## src/rtl/matchcnt_pkg.sv

```systemverilog
// matchcnt_pkg: shared FSM state codes and default sizing for match_counter
package matchcnt_pkg;
    typedef enum logic [1:0] {
        IDLE  = 2'b00,
        GATE  = 2'b01,
        LATCH = 2'b10
    } state_t;
    localparam int GATE_CYCLES_DEF = 1000;
    localparam int CNT_W_DEF       = 16;
endpackage

```

## src/rtl/match_counter_bcd_digit.sv

```systemverilog
// bcd_digit: one packed-BCD digit incrementer for match_counter's decimal accumulator
// ports: d digit in, inc increment request, q incremented digit, co carry to next digit, nine d==9
module bcd_digit (
    input  logic [3:0] d,
    input  logic       inc,
    output logic [3:0] q,
    output logic       co,
    output logic       nine
);
    assign nine = d == 4'd9;
    assign q    = inc ? (nine ? 4'd0 : d + 4'd1) : d;
    assign co   = inc & nine;
endmodule

```

## src/rtl/match_counter.sv

```systemverilog
// match_counter: counts hit pulses over a GATE_CYCLES-long window, saturating, with BCD option MATCH_CNT_BCD_EN
// ports: clk clock, rst async active-low reset, hit match pulse, start open window, abort cancel window,
//        count/ovf last result, done result-update pulse, busy window open, statout FSM state code
module match_counter
    import matchcnt_pkg::*;
#(
    parameter int GATE_CYCLES = GATE_CYCLES_DEF,
    parameter int CNT_W       = CNT_W_DEF
) (
    input  logic             clk,
    input  logic             rst,
    input  logic             hit,
    input  logic             start,
    input  logic             abort,
    output logic [CNT_W-1:0] count,
    output logic             ovf,
    output logic             done,
    output logic             busy,
    output logic [1:0]       statout
);
    localparam int TW = $clog2(GATE_CYCLES);
    state_t           state;
    logic [TW-1:0]    timer;
    logic [CNT_W-1:0] acc, acc_inc, acc_nxt;
    logic             acc_ovf, ovf_nxt, sat, wrap, last;
`ifdef MATCH_CNT_BCD_EN
    localparam int ND = CNT_W / 4;
    logic [ND:0]   carry;
    logic [ND-1:0] nine;
    assign carry[0] = 1'b1;
    for (genvar i = 0; i < ND; i++) begin : g_bcd
        bcd_digit u_digit (
            .d    (acc[4*i +: 4]),
            .inc  (carry[i]),
            .q    (acc_inc[4*i +: 4]),
            .co   (carry[i+1]),
            .nine (nine[i])
        );
    end
    // all-9s holds the value; a carry out of the top digit is what would have wrapped
    assign sat  = &nine;
    assign wrap = carry[ND];
`else
    assign acc_inc = acc + 1'b1;
    assign sat     = &acc;
    assign wrap    = sat;
`endif
    assign acc_nxt = (hit && !sat) ? acc_inc : acc;
    assign ovf_nxt = acc_ovf | (hit & wrap);
    assign last    = timer == TW'(GATE_CYCLES - 1);
    assign busy    = state == GATE;
    assign statout = state;
    always_ff @(posedge clk or negedge rst) begin
        if (!rst) begin
            state   <= IDLE;
            timer   <= '0;
            acc     <= '0;
            acc_ovf <= 1'b0;
            count   <= '0;
            ovf     <= 1'b0;
            done    <= 1'b0;
        end else begin
            done <= 1'b0;
            case (state)
                IDLE: if (start && !abort) begin
                    state   <= GATE;
                    timer   <= '0;
                    acc     <= '0;
                    acc_ovf <= 1'b0;
                end
                GATE: if (abort) begin
                    state <= IDLE;
                end else begin
                    acc     <= acc_nxt;
                    acc_ovf <= ovf_nxt;
                    timer   <= timer + 1'b1;
                    // publish on the closing edge so done and the new result appear together
                    if (last) begin
                        state <= LATCH;
                        count <= acc_nxt;
                        ovf   <= ovf_nxt;
                        done  <= 1'b1;
                    end
                end
                LATCH: state <= IDLE;
                default: state <= IDLE;
            endcase
        end
    end
endmodule
```

## config.mk

```make
export PLATFORM = asap7
export DESIGN_NAME = match_counter
export DESIGN_NICKNAME = d
export VERILOG_FILES = /design/src/rtl/matchcnt_pkg.sv /design/src/rtl/match_counter_bcd_digit.sv /design/src/rtl/match_counter.sv
export SDC_FILE = /design/constraint.sdc
export NUM_CORES = 1
export LEC_CHECK = 0
export ABC_AREA = 1
export BUFFER_PORTS_ARGS = -buffer_cell BUFx2_ASAP7_75t_R
export CORE_MARGIN = 2.5
export CORE_UTILIZATION = 55
export CORNER = TC
export DETAILED_ROUTE_END_ITERATION = 8
export PLACE_DENSITY_LB_ADDON = 0.12
export SLEW_MARGIN = 10
export SYNTH_ARGS = -nofsm -noshare
export SYNTH_HDL_FRONTEND = slang
export SYNTH_SLANG_ARGS = --single-unit
```

## constraint.sdc

```tcl
# times in ps, capacitances in fF
create_clock -name clk -period 410 [get_ports clk]
set_clock_uncertainty 15 [all_clocks]
set_input_delay 20.5 -clock clk [delete_from_list [all_inputs] [get_ports clk]]
set_output_delay 20.5 -clock clk [all_outputs]
set_load 5 [all_outputs]
```

After elaboration in Yosys (flattened, before gate mapping)
Index checks and enable logic that the tools add are counted.
{"block": "totals", "register_bits": 47, "out_inout_bits": 21}
{"block": "classes", "n_addsub": 2, "eq_ne": 5, "muxes": 17, "n_bitwise": 3, "reduce_logical": 10}
{"op": "16-bit two-way mux", "n": 3}
{"op": "16-bit case mux with 2 select lines", "n": 1}
{"op": "10-bit two-way mux", "n": 2}
{"op": "10-bit case mux with 2 select lines", "n": 1}
{"op": "16-bit by 1-bit adder with 16-bit output (second input constant)", "n": 1}
{"op": "16-bit AND reduction", "n": 1}
{"op": "10-bit by 1-bit adder with 10-bit output (second input constant)", "n": 1}
{"op": "10-bit equality test (second input constant)", "n": 1}
{"op": "2-bit two-way mux", "n": 3}
{"op": "3-bit AND reduction", "n": 2}
{"op": "1-bit two-way mux", "n": 5}
{"op": "2-bit != test (second input constant)", "n": 2}
{"op": "2-bit case mux with 2 select lines", "n": 1}
{"op": "3-bit by 2-bit != test with 1-bit output (second input constant)", "n": 1}
{"op": "2-bit by 1-bit equality test with 1-bit output (second input constant)", "n": 1}
{"op": "1-bit logical AND", "n": 2}
{"op": "1-bit logical NOT", "n": 2}
{"op": "2-bit logical NOT", "n": 1}
{"op": "1-bit case mux with 2 select lines", "n": 1}
{"op": "2-bit AND reduction", "n": 1}
{"op": "2-bit nonzero test", "n": 1}
{"op": "1-bit bitwise AND", "n": 1}
{"op": "1-bit inverter", "n": 1}
{"op": "1-bit OR", "n": 1}

Depth between registers and ports, before layout
Gate-level depths: netlist of the first run.
{"block": "logic_depth", "word_depth": 6, "mapped_depth": 9, "mapped_depth_nobuf": 8}

Least setup slack after synthesis of the first run
OpenSTA, ideal clock, no wires.
{"block": "synth_timing", "path_kind": "reg2reg", "start": "register acc[3]", "end": "register acc[13]", "arrival_ps": 266.4, "t_required_ps": 366.7, "slack_ps": 100.3, "stages_incl_launch_ff": 9, "n_path_buf": 1, "synth_period_minus_slack_ps": 309.7, "path_cell_list": "DFFASRHQNx1 > NOR2x1 > NAND2x2 > NOR2x2 > AOI21x1 > BUFx4f > NOR2x1 > AOI21x1 > OAI21x1"}
{"block": "synth_between", "elab_chain_len": 6}
{"item": "from (decl)", "line_no": "match_counter.sv:24", "source": "logic [CNT_W-1:0] acc, acc_inc, acc_nxt;"}
{"item": "from (signal assigned)", "line_no": "match_counter.sv:74", "source": "acc <= acc_nxt;"}
{"item": "parallel branches: the longest is 3 deep, another holds 16-bit by 1-bit adder with 16-bit output"}
{"item": "16-bit two-way mux *", "line_no": "match_counter.sv:48", "source": "assign acc_nxt = (hit && !sat) ? acc_inc : acc;"}
{"item": "16-bit two-way mux *", "line_no": "match_counter.sv:71", "source": "GATE: if (abort) begin"}
{"item": "16-bit case mux with 2 select lines *", "line_no": "match_counter.sv:64", "source": "case (state)"}
Every way passes the cells marked *. The select of a mux whose other input is x is not followed.
A chain may end at the register's enable or synchronous reset.

Worst setup path after layout of the first run
{"block": "layout_timing", "start": "register acc[0]", "end": "register count[7]"}
{"block": "layout_between", "elab_chain_len": 4}
{"item": "parallel branches: the longest is 3 deep, another holds 16-bit by 1-bit adder with 16-bit output"}
{"item": "16-bit two-way mux *", "line_no": "match_counter.sv:48"}
{"item": "to (signal assigned)", "line_no": "match_counter.sv:80", "source": "count <= acc_nxt;"}
{"item": "to (decl)", "line_no": "match_counter.sv:15", "source": "output logic [CNT_W-1:0] count,"}
Every way passes the cells marked *.

==> PnR_summary.wiki, run 1 <==
{| class="wikitable"
! Metric !! Value
|-
| Result of the run || finished with violations
|-
| Violations in the final reports || negative hold slack
|-
| Setup slack, reg-to-reg || 40 ps
|-
| Most frequent cell after synthesis || NAND2x1_ASAP7_75t_R
|-
| Slew at the pin closest to its max-slew limit || 207 ps
|-
| Hold violation total from the final report || 11
|-
| Final cycle utilization of the critical path || 90.2%
|-
| I/O pin cnt || 26
|-
| M3 Resource Use GR || 10.1%
|-
| Count of warnings emitted by yosys || 1
|-
| Number of unique standard cell types used by synthesis || 24
|-
| Floorplan Core Area || 80.8 sq um
|-
| Reg clk slew, reported paths || 47 ps
|-
| Peak fanout along the critical path || 12
|-
| WS Path Type || register to register
|-
| Die outline area || 199 sq um
|-
| Critical-path top delay cell || DFFASRHQNx1_ASAP7_75t_R
|-
| Minimum clock period after layout || 370 ps
|-
| Ordered cell list for the critical path || NOR2x2 -> NAND2x2 -> NOR2x2 -> AOI21x1 -> INVx1 -> NOR2x1 -> OAI21x1 -> NAND2x1
|-
| Netlist Area Pre-Place || 45.7 sq um
|-
| Global-route wire length before repair || 1380 microns
|-
| Rel. slew slack || 35.4%
|-
| Most heavily used metal layer in global routing || M2
|-
| Power per standard cell area || 4120 mW/mm^2
|-
| Top FF cell, synth || DFFASRHQNx1_ASAP7_75t_R
|-
| Yosys top cell by area || DFFASRHQNx1_ASAP7_75t_R
|-
| Sequential area share after synthesis || 39.0%
|-
| Synth area leaders || DFFASRHQNx1_ASAP7_75t_R, NAND2x1_ASAP7_75t_R, OAI21x1_ASAP7_75t_R, NOR2x1_ASAP7_75t_R, AOI21x1_ASAP7_75t_R
|-
| Post-route ant nets || 0
|-
| Most frequent cells after synthesis || NAND2x1_ASAP7_75t_R, INVx1_ASAP7_75t_R, DFFASRHQNx1_ASAP7_75t_R
|-
| Antenna diode instance count || 0
|-
| Clock insertion delay at the later pin of the skew report || 59 ps
|-
| Number of remaining DRC errors || 0
|-
| Number of synthesized register bits || 47
|-
| Total wire length after detailed routing || 818 microns
|-
| Max Clk Rate || 2700 MHz
|-
| Slowest Stage Delay on Critical Path || 88 ps
|-
| Static leakage || 38.1 nW
|-
| Overflow after GRT || 0
|-
| Minimum hold slack || -2.37 ps
|-
| Violation count after the first detailed-routing iteration || 63
|-
| Pin count of the biggest net entering global routing || 48
|-
| Number of cells after detailed placement || 482
|-
| Post-synthesis average cell area || 0.131 sq um
|-
| GR Util M2 || 12.6%
|-
| Class of the tightest hold or removal check || input port to asynchronous set/reset pin
|-
| Max-capacitance violation count || 0
|-
| Cells after Synth || 349
|-
| Area growth from synthesis to final layout || 13.9%
|-
| Vertical die dimension || 14.1 microns
|-
| Maximum root-to-sink buffer count || 2
|-
| Data required time at the worst endpoint || 436 ps
|-
| Floorplan row count || 33
|-
| First-pass iteration count of the detailed router || 3
|-
| Number of instances resized during post-cts repair || 0
|-
| Effective utilization at floorplan || 56.5%
|-
| Proportion of synthesized flip-flops having asynchronous set or reset || 100%
|-
| Max-slew violations || 0
|-
| Setup TNS || 0 ps
|-
| Cell chosen for the clock root || BUFx2_ASAP7_75t_R
|-
| Share of post-route cells with drive strength above 1 || 20.8%
|-
| Cts bufs inserted || 5
|-
| WL per Instance || 1.66 microns
|-
| Final HPWL DP || 626 microns
|-
| Placer Congestion || 0.568
|-
| Arrival time reported for the critical path endpoint || 396 ps
|-
| Cell repeated most along the worst path || NOR2x2_ASAP7_75t_R
|-
| Startpoint Class || register
|-
| Clock Sink Count || 47
|-
| Worst IR Drop VDD || 1.88 mV
|-
| Port bufs || 25
|-
| TritonCTS clock tree || done
|-
| Fill cell instance count of the final layout || 474
|-
| Die extent in x || 14.1 microns
|-
| RSZ-0062 raised after global routing || false
|-
| Nets@finish || 432
|-
| Global routing M4 resource utilization || 1.67%
|-
| Number of levels in the clock H-tree || 2
|-
| Number of vias after detailed routing || 2977
|-
| Non-filler instance count after layout || 494
|-
| Overall Global Routing Usage || 5.23%
|-
| Via count of the first global-routing pass || 2787
|-
| Endpoint class of the critical path || register
|-
| Proportion of netlist area held by the largest area contributor || 39.0%
|-
| Final-report setup violation count || 0
|-
| Setup bufs post-CTS || 0
|-
| Via count normalized by instance count || 6.03
|}
==> registers in the layout (all words and copies together), names as in the netlist <==
signal,cells
timer,10
count,16
acc_ovf,1
acc,16
statout,2
done,1
ovf,1
==> path summary, 6_finish.rpt <==
path / start / to / depth (start not counted)
hold reg to reg: timer[6] / timer[6] / 1
min in group clk: start / timer[6] / 5
setup / recovery: acc[0] / count[7] / 8
hold / removal: rst / count[10] / 2
setup reg to reg: acc[0] / count[7] / 8
max in group asynchronous: rst / ovf / 2
==> report_power, final <==
| part | switching, mW | internal (mW) |
|---|---|---|
| Combinational | 0.0315 | 0.0171 |
| Sequential | 0.00804 | 0.0954 |
| Clock | 0.0464 | 0.0158 |
==> cells in the final DEF, fill, tap and decap left out, types with 3 or more instances in the layout <==
cell / instances
NOR2x2_ASAP7_75t_R: 4
INVx1_ASAP7_75t_R: 48
NOR2x1_ASAP7_75t_R: 42
AND2x2_ASAP7_75t_R: 23
XOR2x2_ASAP7_75t_R: 8
OR3x1_ASAP7_75t_R: 8
AOI21x1_ASAP7_75t_R: 20
OAI21x1_ASAP7_75t_R: 40
NAND2x1_ASAP7_75t_R: 63
TIEHIx1_ASAP7_75t_R: 47
AND3x1_ASAP7_75t_R: 9
BUFx2_ASAP7_75t_R: 34
NAND3x1_ASAP7_75t_R: 8
INVx2_ASAP7_75t_R: 3
AO21x1_ASAP7_75t_R: 4
BUFx3_ASAP7_75t_R: 7
DFFASRHQNx1_ASAP7_75t_R: 47
==> final cells by class <==
class / instances / area (sq um) / share of cell area (%)
multi-input cells: 238 / 24.5 / 47.0
flip-flops and latches: 47 / 17.8 / 34.3
repair buffers: 37 / 2.87 / 5.52
inverters: 51 / 2.27 / 4.37
tie cells: 47 / 2.06 / 3.95
well taps: 66 / 1.92 / 3.70
clock buffers: 5 / 0.365 / 0.701
clock inverters: 3 / 0.233 / 0.449
==> worst max-delay path, delay by kind of cell (launching register included) <==
kind / cells / cell delay [ps]
flops: 1 / 88
simple gates: 5 / 130
compound gates: 2 / 71
buf+inv: 1 / 42
==> timing repair <==
action | in CTS | in global routing
setup endpoints to repair | 0 | 0
hold endpoints to repair | 54 | 0
hold buffers | 4 | 0
==> through the flow <==
step | setup WS, ps | util [%] | hold slack [ps] | total power, mW | cell area, sq um
5_1_grt | 20.4 | 64.3 | 0.896 | 0.223 | 52.0
2_1_floorplan | 100 | - | -15.7 | 0.146 | 47.7
3_5_place_dp | 45.4 | 63.2 | 45.4 | 0.155 | 51.1
4_1_cts | 40.8 | 64.3 | 1.28 | 0.215 | 52.0
6_report | 40.2 | 64.3 | -2.37 | 0.214 | 52.0
3_3_place_gp | 55.7 | 63.2 | 44.3 | 0.154 | 51.1
==> metal layers <==
| layer | wire length (microns) | share of wire, % | vias to the layer above |
|---|---|---|---|
| M5 | 19 | 2.3 | 0 |
| M3 | 398 | 49 | 134 |
| M1 | - | - | 1188 |
| M4 | 73 | 8.9 | 19 |
| M7 | 0 | 0 | - |
| M2 | 328 | 40 | 1636 |
| M6 | 0 | 0 | 0 |
==> cell families (layout without fill, tap and decap cells) <==
family | after synthesis | count (layout) | share of synthesized area [%]
compound gates | 69 | 69 | 17.6
other cells | 1 | 47 | 0.0958
simple gates | 159 | 159 | 32.5
buf+inv | 63 | 96 | 7.34
xor+xnor | 10 | 10 | 3.51
flops | 47 | 47 | 39.0
Power figures use the tool's default switching activity.
==> run 2: changes to the inputs <==
--- a/config.mk
+++ b/config.mk
@@ -8,7 +8,7 @@
 export ABC_AREA = 1
 export BUFFER_PORTS_ARGS = -buffer_cell BUFx2_ASAP7_75t_R
 export CORE_MARGIN = 2.5
-export CORE_UTILIZATION = 55
+export CORE_UTILIZATION = 40
 export CORNER = TC
 export DETAILED_ROUTE_END_ITERATION = 8
 export PLACE_DENSITY_LB_ADDON = 0.12
==> run 2 against run 1 <==
Compared with the run above:
- die area increased by 24%
- the flow still finishes with violations (negative hold slack)
- largest power group unchanged
- critical path type unchanged
- power increased by 11%
- critical endpoint is now count[4]
- combinational power decreased by 1%
- wire length increased by 2.7%
==> PnR_summary.wiki, run 2 (synthesis results as in run 1) <==
{| class="wikitable"
! Metric !! Value
|-
| Reg clk slew, reported paths || 27 ps (-20 ps)
|-
| I/O pin cnt || 26 (unchanged)
|-
| Antenna diode instance count || 0 (unchanged)
|-
| Minimum clock period after layout || 356 ps (-13.9 ps)
|-
| Logic gate share of total power || 20.3% (-2.4 points)
|-
| Cell chosen for the clock root || BUFx4_ASAP7_75t_R
|-
| Vertical die dimension || 15.7 microns (+11%)
|-
| Number of remaining DRC errors || 0 (unchanged)
|-
| Power per standard cell area || 4510 mW/mm^2 (+9.5%)
|-
| Total wire length after detailed routing || 840 microns (+2.7%)
|-
| Top flop regs || acc: 16 flops, count: 16 flops, timer: 10 flops
|-
| Result of the run || finished with violations
|-
| Violation count after the first detailed-routing iteration || 65 (+3.2%)
|-
| Final cycle utilization of the critical path || 86.8% (-3.4 points)
|-
| Fraction of power spent switching nets || 35.1% (-5.0 points)
|-
| Setup TNS || 0 ps (unchanged)
|-
| Peak fanout along the critical path || 9 (-3)
|-
| Data required time at the worst endpoint || 436 ps (about the same)
|-
| Floorplan row count || 38 (+15%)
|-
| Max-capacitance violation count || 0 (unchanged)
|-
| Worst IR Drop VDD || 1.88 mV (+0.29%)
|-
| Max Clk Rate || 2810 MHz (+3.9%)
|-
| Slew at the pin closest to its max-slew limit || 214 ps (+7.77 ps)
|-
| Pin count of the biggest net entering global routing || 48 (unchanged)
|-
| First-pass iteration count of the detailed router || 4 (+1)
|-
| Internal power || 0.154 mW (+20%)
|-
| Endpoint class of the critical path || register
|-
| Placer Congestion || 0.555 (-2.4%)
|-
| Via count of the first global-routing pass || 2776 (-0.39%)
|-
| Minimum hold slack || -3.67 ps (-1.30 ps)
|-
| Ordered cell list for the critical path || NOR2x1 -> NAND2x2 -> NOR2x2 -> AOI21x1 -> BUFx3 -> AND2x2 -> OAI21x1 -> NAND2x1
|-
| Final-report setup violation count || 0 (unchanged)
|-
| TritonCTS clock tree || done
|-
| Global-route wire length before repair || 1390 microns (+1.1%)
|-
| Area growth from synthesis to final layout || 15.4%
|-
| Cts bufs inserted || 5 (unchanged)
|-
| Class of the tightest hold or removal check || input port to asynchronous set/reset pin
|-
| Arrival time reported for the critical path endpoint || 382 ps (-14 ps)
|-
| Number of levels in the clock H-tree || 2 (unchanged)
|-
| Max-slew violations || 0 (unchanged)
|-
| Reg-to-reg endpoint || count[4]
|-
| Rel. slew slack || 33.0% (-2.4 points)
|-
| Commonest non-fill, non-tap cells in the layout || NAND2x1_ASAP7_75t_R, INVx1_ASAP7_75t_R, DFFASRHQNx1_ASAP7_75t_R, TIEHIx1_ASAP7_75t_R, NOR2x1_ASAP7_75t_R
|-
| Setup bufs post-CTS || 0 (unchanged)
|-
| Clk pwr share || 36.0% (+7.0 points)
|-
| Nets@finish || 433 (+0.23%)
|-
| Port bufs || 25 (unchanged)
|-
| WS Path Type || register to register
|-
| Switch Pwr || 0.0834 mW (-2.9%)
|-
| Static leakage || 39.0 nW (+2.3%)
|-
| Effective utilization at floorplan || 41.9% (-15 points)
|-
| Floorplan Core Area || 109 sq um (+35%)
|-
| Number of vias after detailed routing || 2960 (-0.57%)
|-
| Critical-path top delay cell || DFFASRHQNx1_ASAP7_75t_R
|-
| Maximum root-to-sink buffer count || 2 (unchanged)
|-
| Setup slack, reg-to-reg || 54 ps (+14 ps)
|-
| Leading cell type in the layout, fill and taps excluded || NAND2x1_ASAP7_75t_R
|-
| Post-route ant nets || 0 (unchanged)
|-
| Number of cell instances on the worst register-to-register path || 8 (unchanged)
|-
| Startpoint Class || register
|-
| Hold violation total from the final report || 3 (-8)
|-
| Slowest Stage Delay on Critical Path || 82 ps (-5 ps)
|-
| Sequential cell fraction of total power || 43.7% (-4.6 points)
|-
| Final HPWL DP || 645 microns (+2.9%)
|-
| Clock insertion delay at the later pin of the skew report || 58 ps (about the same)
|-
| Source of the worst register-to-register timing path || acc[3]
|-
| Share of post-route cells with drive strength above 1 || 21.0% (+0.18 points)
|-
| Violations in the final reports || negative hold slack
|-
| Die extent in x || 15.7 microns (+11%)
|-
| RSZ-0062 raised after global routing || false
|-
| Overall Global Routing Usage || 4.32% (-0.91 points)
|-
| Via count normalized by instance count || 5.86 (-2.7%)
|-
| Die outline area || 246 sq um (+24%)
|-
| Overflow after GRT || 0 (unchanged)
|-
| WL per Instance || 1.66 microns (+0.45%)
|-
| Clock Sink Count || 47 (unchanged)
|}
## run 2: repair_timing
item                      in CTS  in global routing
hold buffers                   3                  0
resized for setup              0                  0
hold endpoints to repair      53                  0
## run 2: worst max path at each step
stage            from  endpoint  cells past startpoint
2_1_floorplan  acc[3]   acc[13]                      8
3_3_place_gp   acc[3]    acc[4]                      8
3_5_place_dp   acc[3]    acc[4]                      8
4_1_cts        acc[3]  count[4]                      8
5_1_grt        acc[3]  count[4]                      8
6_report       acc[3]  count[4]                      8
## run 2: worst max-delay path, delay by kind of cell, from the launching register on
family	cells	cell delay, ps
flip-flops	1	82
buffers and inverters	1	43
AND/OR/NAND/NOR	5	139
AO/OA/AOI/OAI	2	57
## run 2: power groups by stage
| stage | Combinational, mW | Sequential (mW) | Clock, mW |
|---|---|---|---|
| after global routing | 0.0514 | 0.104 | 0.0918 |
| final | 0.0482 | 0.104 | 0.0856 |
| after global placement | 0.0478 | 0.107 | 0 |
| after CTS | 0.0486 | 0.104 | 0.0877 |
| after detailed placement | 0.0480 | 0.107 | 0 |
| after floorplan | 0.0398 | 0.106 | 0 |
## run 2: routing by layer
metal / wire length [microns] / vias to the layer above / track usage, %
M7: 0 / - / 0
M6: 0 / 0 / 0
M5: 21 / 0 / 1.08
M4: 71 / 18 / 1.77
M3: 386 / 111 / 8.15
M2: 360 / 1641 / 10.0
M1: - / 1190 / -
## run 2: cell type report
| class | instances | area, sq um |
|---|---|---|
| Clock inverter | 1 | 0.0729 |
| Fill cell | 615 | 56.4 |
| Sequential cell | 47 | 17.8 |
| Timing Repair Buffer | 38 | 2.92 |
| Multi-Input combinational cell | 238 | 24.5 |
| Clock buffer | 7 | 0.889 |
| Tap cell | 76 | 2.22 |
| Inverter | 51 | 2.27 |
| Tie cell | 47 | 2.06 |
## run 2: metrics by stage
| step | util (%) | setup WS [ps] | cell area (sq um) | std cells | total power, mW |
|---|---|---|---|---|---|
| 2_1_floorplan | - | 100 | 47.7 | 395 | 0.146 |
| 3_3_place_gp | 47.2 | 55.3 | 51.5 | 494 | 0.155 |
| 3_5_place_dp | 47.2 | 52.8 | 51.5 | 494 | 0.155 |
| 4_1_cts | 48.3 | 51.9 | 52.7 | 505 | 0.240 |
| 5_1_grt | 48.3 | 38.1 | 52.7 | 505 | 0.248 |
| 6_report | 48.3 | 54.1 | 52.7 | 505 | 0.238 |
==> run 3: changes to the inputs <==
--- a/config.mk
+++ b/config.mk
@@ -12,6 +12,7 @@
 export CORNER = TC
 export DETAILED_ROUTE_END_ITERATION = 8
 export PLACE_DENSITY_LB_ADDON = 0.12
+export REMOVE_ABC_BUFFERS = 1
 export SLEW_MARGIN = 10
 export SYNTH_ARGS = -nofsm -noshare
 export SYNTH_HDL_FRONTEND = slang
==> run 3 against run 2 <==
Compared with the run above:
- the run still ends with negative hold slack unresolved
- wire length up 0.36%
- global-route usage down 0.057 points
- sequential power about the same
- worst hold slack worse by 5.4 ps
- clock power down 2%
- power down 0.89%
- die area unchanged
- register-to-register slack better by 5 ps
- cell count down 1.4%
==> PnR_summary.wiki, run 3 (synthesis results as in run 1) <==
{| class="wikitable"
! Metric !! Value
|-
| I/O pin cnt || 26 (unchanged)
|-
| Die extent in x || 15.7 microns (unchanged)
|-
| Die outline area || 246 sq um (unchanged)
|-
| Arrival time reported for the critical path endpoint || 378 ps (-4 ps)
|-
| Fill cell instance count of the final layout || 592 (-3.7%)
|-
| Ordered cell list for the critical path || NOR2x2 -> NAND2x1 -> NOR2x2 -> AOI21x1 -> BUFx3 -> AND2x2 -> OAI21x1 -> NAND2x1
|-
| Number of vias after detailed routing || 2936 (-0.81%)
|-
| Commonest non-fill, non-tap cells in the layout || NAND2x1_ASAP7_75t_R, INVx1_ASAP7_75t_R, DFFASRHQNx1_ASAP7_75t_R, TIEHIx1_ASAP7_75t_R, NOR2x1_ASAP7_75t_R
|-
| Pin count of the biggest net entering global routing || 48 (unchanged)
|-
| Minimum hold slack || -9.08 ps (-5.41 ps)
|-
| Min setup slack post-route || 58.8 ps (+4.62 ps)
|-
| Cell count along the critical path || 8 (unchanged)
|-
| Overflow after GRT || 0 (unchanged)
|-
| Count of buffering cells on the critical path with inverters included || 1 (unchanged)
|-
| Hold violation total from the final report || 8 (+5)
|-
| Clock insertion delay at the later pin of the skew report || 59 ps (about the same)
|-
| Peak fanout along the critical path || 9 (unchanged)
|-
| Floorplan Core Area || 109 sq um (unchanged)
|-
| Final HPWL DP || 625 microns (-3.1%)
|-
| Final-report setup violation count || 0 (unchanged)
|-
| Setup bufs post-CTS || 0 (unchanged)
|-
| Max-slew violations || 0 (unchanged)
|-
| Clock Sink Count || 47 (unchanged)
|-
| Data required time at the worst endpoint || 437 ps (about the same)
|-
| Cts bufs inserted || 5 (unchanged)
|-
| Result of the run || finished with violations
|-
| Vertical die dimension || 15.7 microns (unchanged)
|-
| Startpoint Class || register
|-
| Nets@finish || 427 (-1.4%)
|-
| Via count of the first global-routing pass || 2741 (-1.3%)
|-
| Slowest Stage Delay on Critical Path || 91 ps (+8 ps)
|-
| Number of levels in the clock H-tree || 2 (unchanged)
|-
| Effective utilization at floorplan || 41.9% (unchanged)
|-
| Worst setup slack after placement || 56.8 ps (+3.95 ps)
|-
| Area growth from synthesis to final layout || 14.2%
|-
| Static leakage || 38.0 nW (-2.5%)
|-
| Leading cell type in the layout, fill and taps excluded || NAND2x1_ASAP7_75t_R
|-
| Number of cell instances on the worst register-to-register path || 8 (unchanged)
|-
| Antenna diode instance count || 0 (unchanged)
|-
| Max Clk Rate || 2850 MHz (+1.3%)
|-
| Wire length the detailed router placed on M2 || 356 microns (-1.1%)
|-
| Via count normalized by instance count || 5.90 (+0.58%)
|-
| Slew at the pin closest to its max-slew limit || 236 ps (+21.6 ps)
|-
| Finished Cell Area || 52.2 sq um (-1.0%)
|-
| First-pass iteration count of the detailed router || 2 (-2)
|-
| Setup TNS || 0 ps (unchanged)
|-
| Port bufs || 25 (unchanged)
|-
| Placement Cell Area || 51.1 sq um (-0.74%)
|-
| WS Path Type || register to register
|-
| Cell chosen for the clock root || BUFx4_ASAP7_75t_R
|-
| M4 routed WL || 57 microns (-20%)
|-
| Maximum root-to-sink buffer count || 2 (unchanged)
|-
| Endpoint class of the critical path || register
|-
| Floorplan row count || 38 (unchanged)
|-
| Share of post-route cells with drive strength above 1 || 19.7% (-1.3 points)
|-
| Violation count after the first detailed-routing iteration || 64 (-1.5%)
|-
| Placer Congestion || 0.545 (-1.8%)
|-
| Max-capacitance violation count || 0 (unchanged)
|-
| Violations in the final reports || negative hold slack
|-
| Power per standard cell area || 4520 mW/mm^2 (+0.11%)
|-
| Class of the tightest hold or removal check || input port to asynchronous set/reset pin
|-
| Rel. slew slack || 26.2% (-6.8 points)
|-
| Critical path's top delay family || simple AND/OR/NAND/NOR gates
|-
| Total area of multi-input combinational cells || 24.5 sq um (unchanged)
|-
| Number of remaining DRC errors || 0 (unchanged)
|-
| Post-route ant nets || 0 (unchanged)
|-
| Top flop regs || acc: 16 flops, count: 16 flops, timer: 10 flops
|-
| Reg clk slew, reported paths || 25 ps (-2 ps)
|-
| Overall Global Routing Usage || 4.26% (-0.057 points)
|-
| Seq. cell area || 17.8 sq um (unchanged)
|-
| Critical-path top delay cell || DFFASRHQNx1_ASAP7_75t_R
|-
| Worst IR Drop VDD || 2.30 mV (+22%)
|-
| Final cycle utilization of the critical path || 85.7% (-1.1 points)
|-
| RSZ-0062 raised after global routing || false
|-
| Total wire length after detailed routing || 843 microns (+0.36%)
|-
| Total design power || 0.236 mW (-0.89%)
|-
| WL per Instance || 1.69 microns (+1.8%)
|-
| Minimum clock period after layout || 351 ps (-4.62 ps)
|-
| TritonCTS clock tree || done
|-
| Global-route wire length before repair || 1370 microns (-1.5%)
|-
| M3 Routed Length || 411 microns (+6.5%)
|}
## run 3: area by class of cell
type                    instances  area share, %
multi-input cells             238           46.9
flip-flops and latches         47           34.1
repair buffers                 32           4.72
inverters                      51           4.36
well taps                      76           4.25
tie cells                      47           3.94
clock buffers                   7           1.70
## run 3: timing repair
item / CTS / global route
gates resized for setup: 0 / 0
endpoints found under the hold margin: 50 / 0
hold buffers: 2 / 0
## run 3: power breakdown
part           leakage [nW]  switching, mW  internal (mW)
registers              7.27        0.00828         0.0960
clock network          1.14         0.0432         0.0406
logic                  29.6         0.0310         0.0167
## run 3: final timing paths
kind | startpoint | endpoint | slack, ps
min | rst | done | -9
max | acc[4] | count[1] | 59
min reg2reg | timer[6] | timer[6] | 43
min in group clk | start | timer[6] | 7
max reg2reg | acc[4] | count[1] | 59
max in group asynchronous | rst | timer[7] | 329
## run 3: through the flow
step	hold slack (ps)	cells	util [%]
global placement	44.7	489	46.9
detailed placement	44.9	489	46.9
CTS	5.52	498	47.8
floorplan	-15.7	383	-
finish	-9.08	498	47.8
global route	6.41	498	47.8
## run 3: per-layer routing
| metal | part of all wire, % | vias to the layer above | global-route usage [%] |
|---|---|---|---|
| M7 | 0 | - | 0 |
| M6 | 0 | 0 | 0 |
| M5 | 2.0 | 0 | 1.04 |
| M4 | 6.8 | 26 | 1.67 |
| M3 | 49 | 76 | 8.38 |
| M2 | 42 | 1657 | 9.59 |
| M1 | - | 1177 | - |
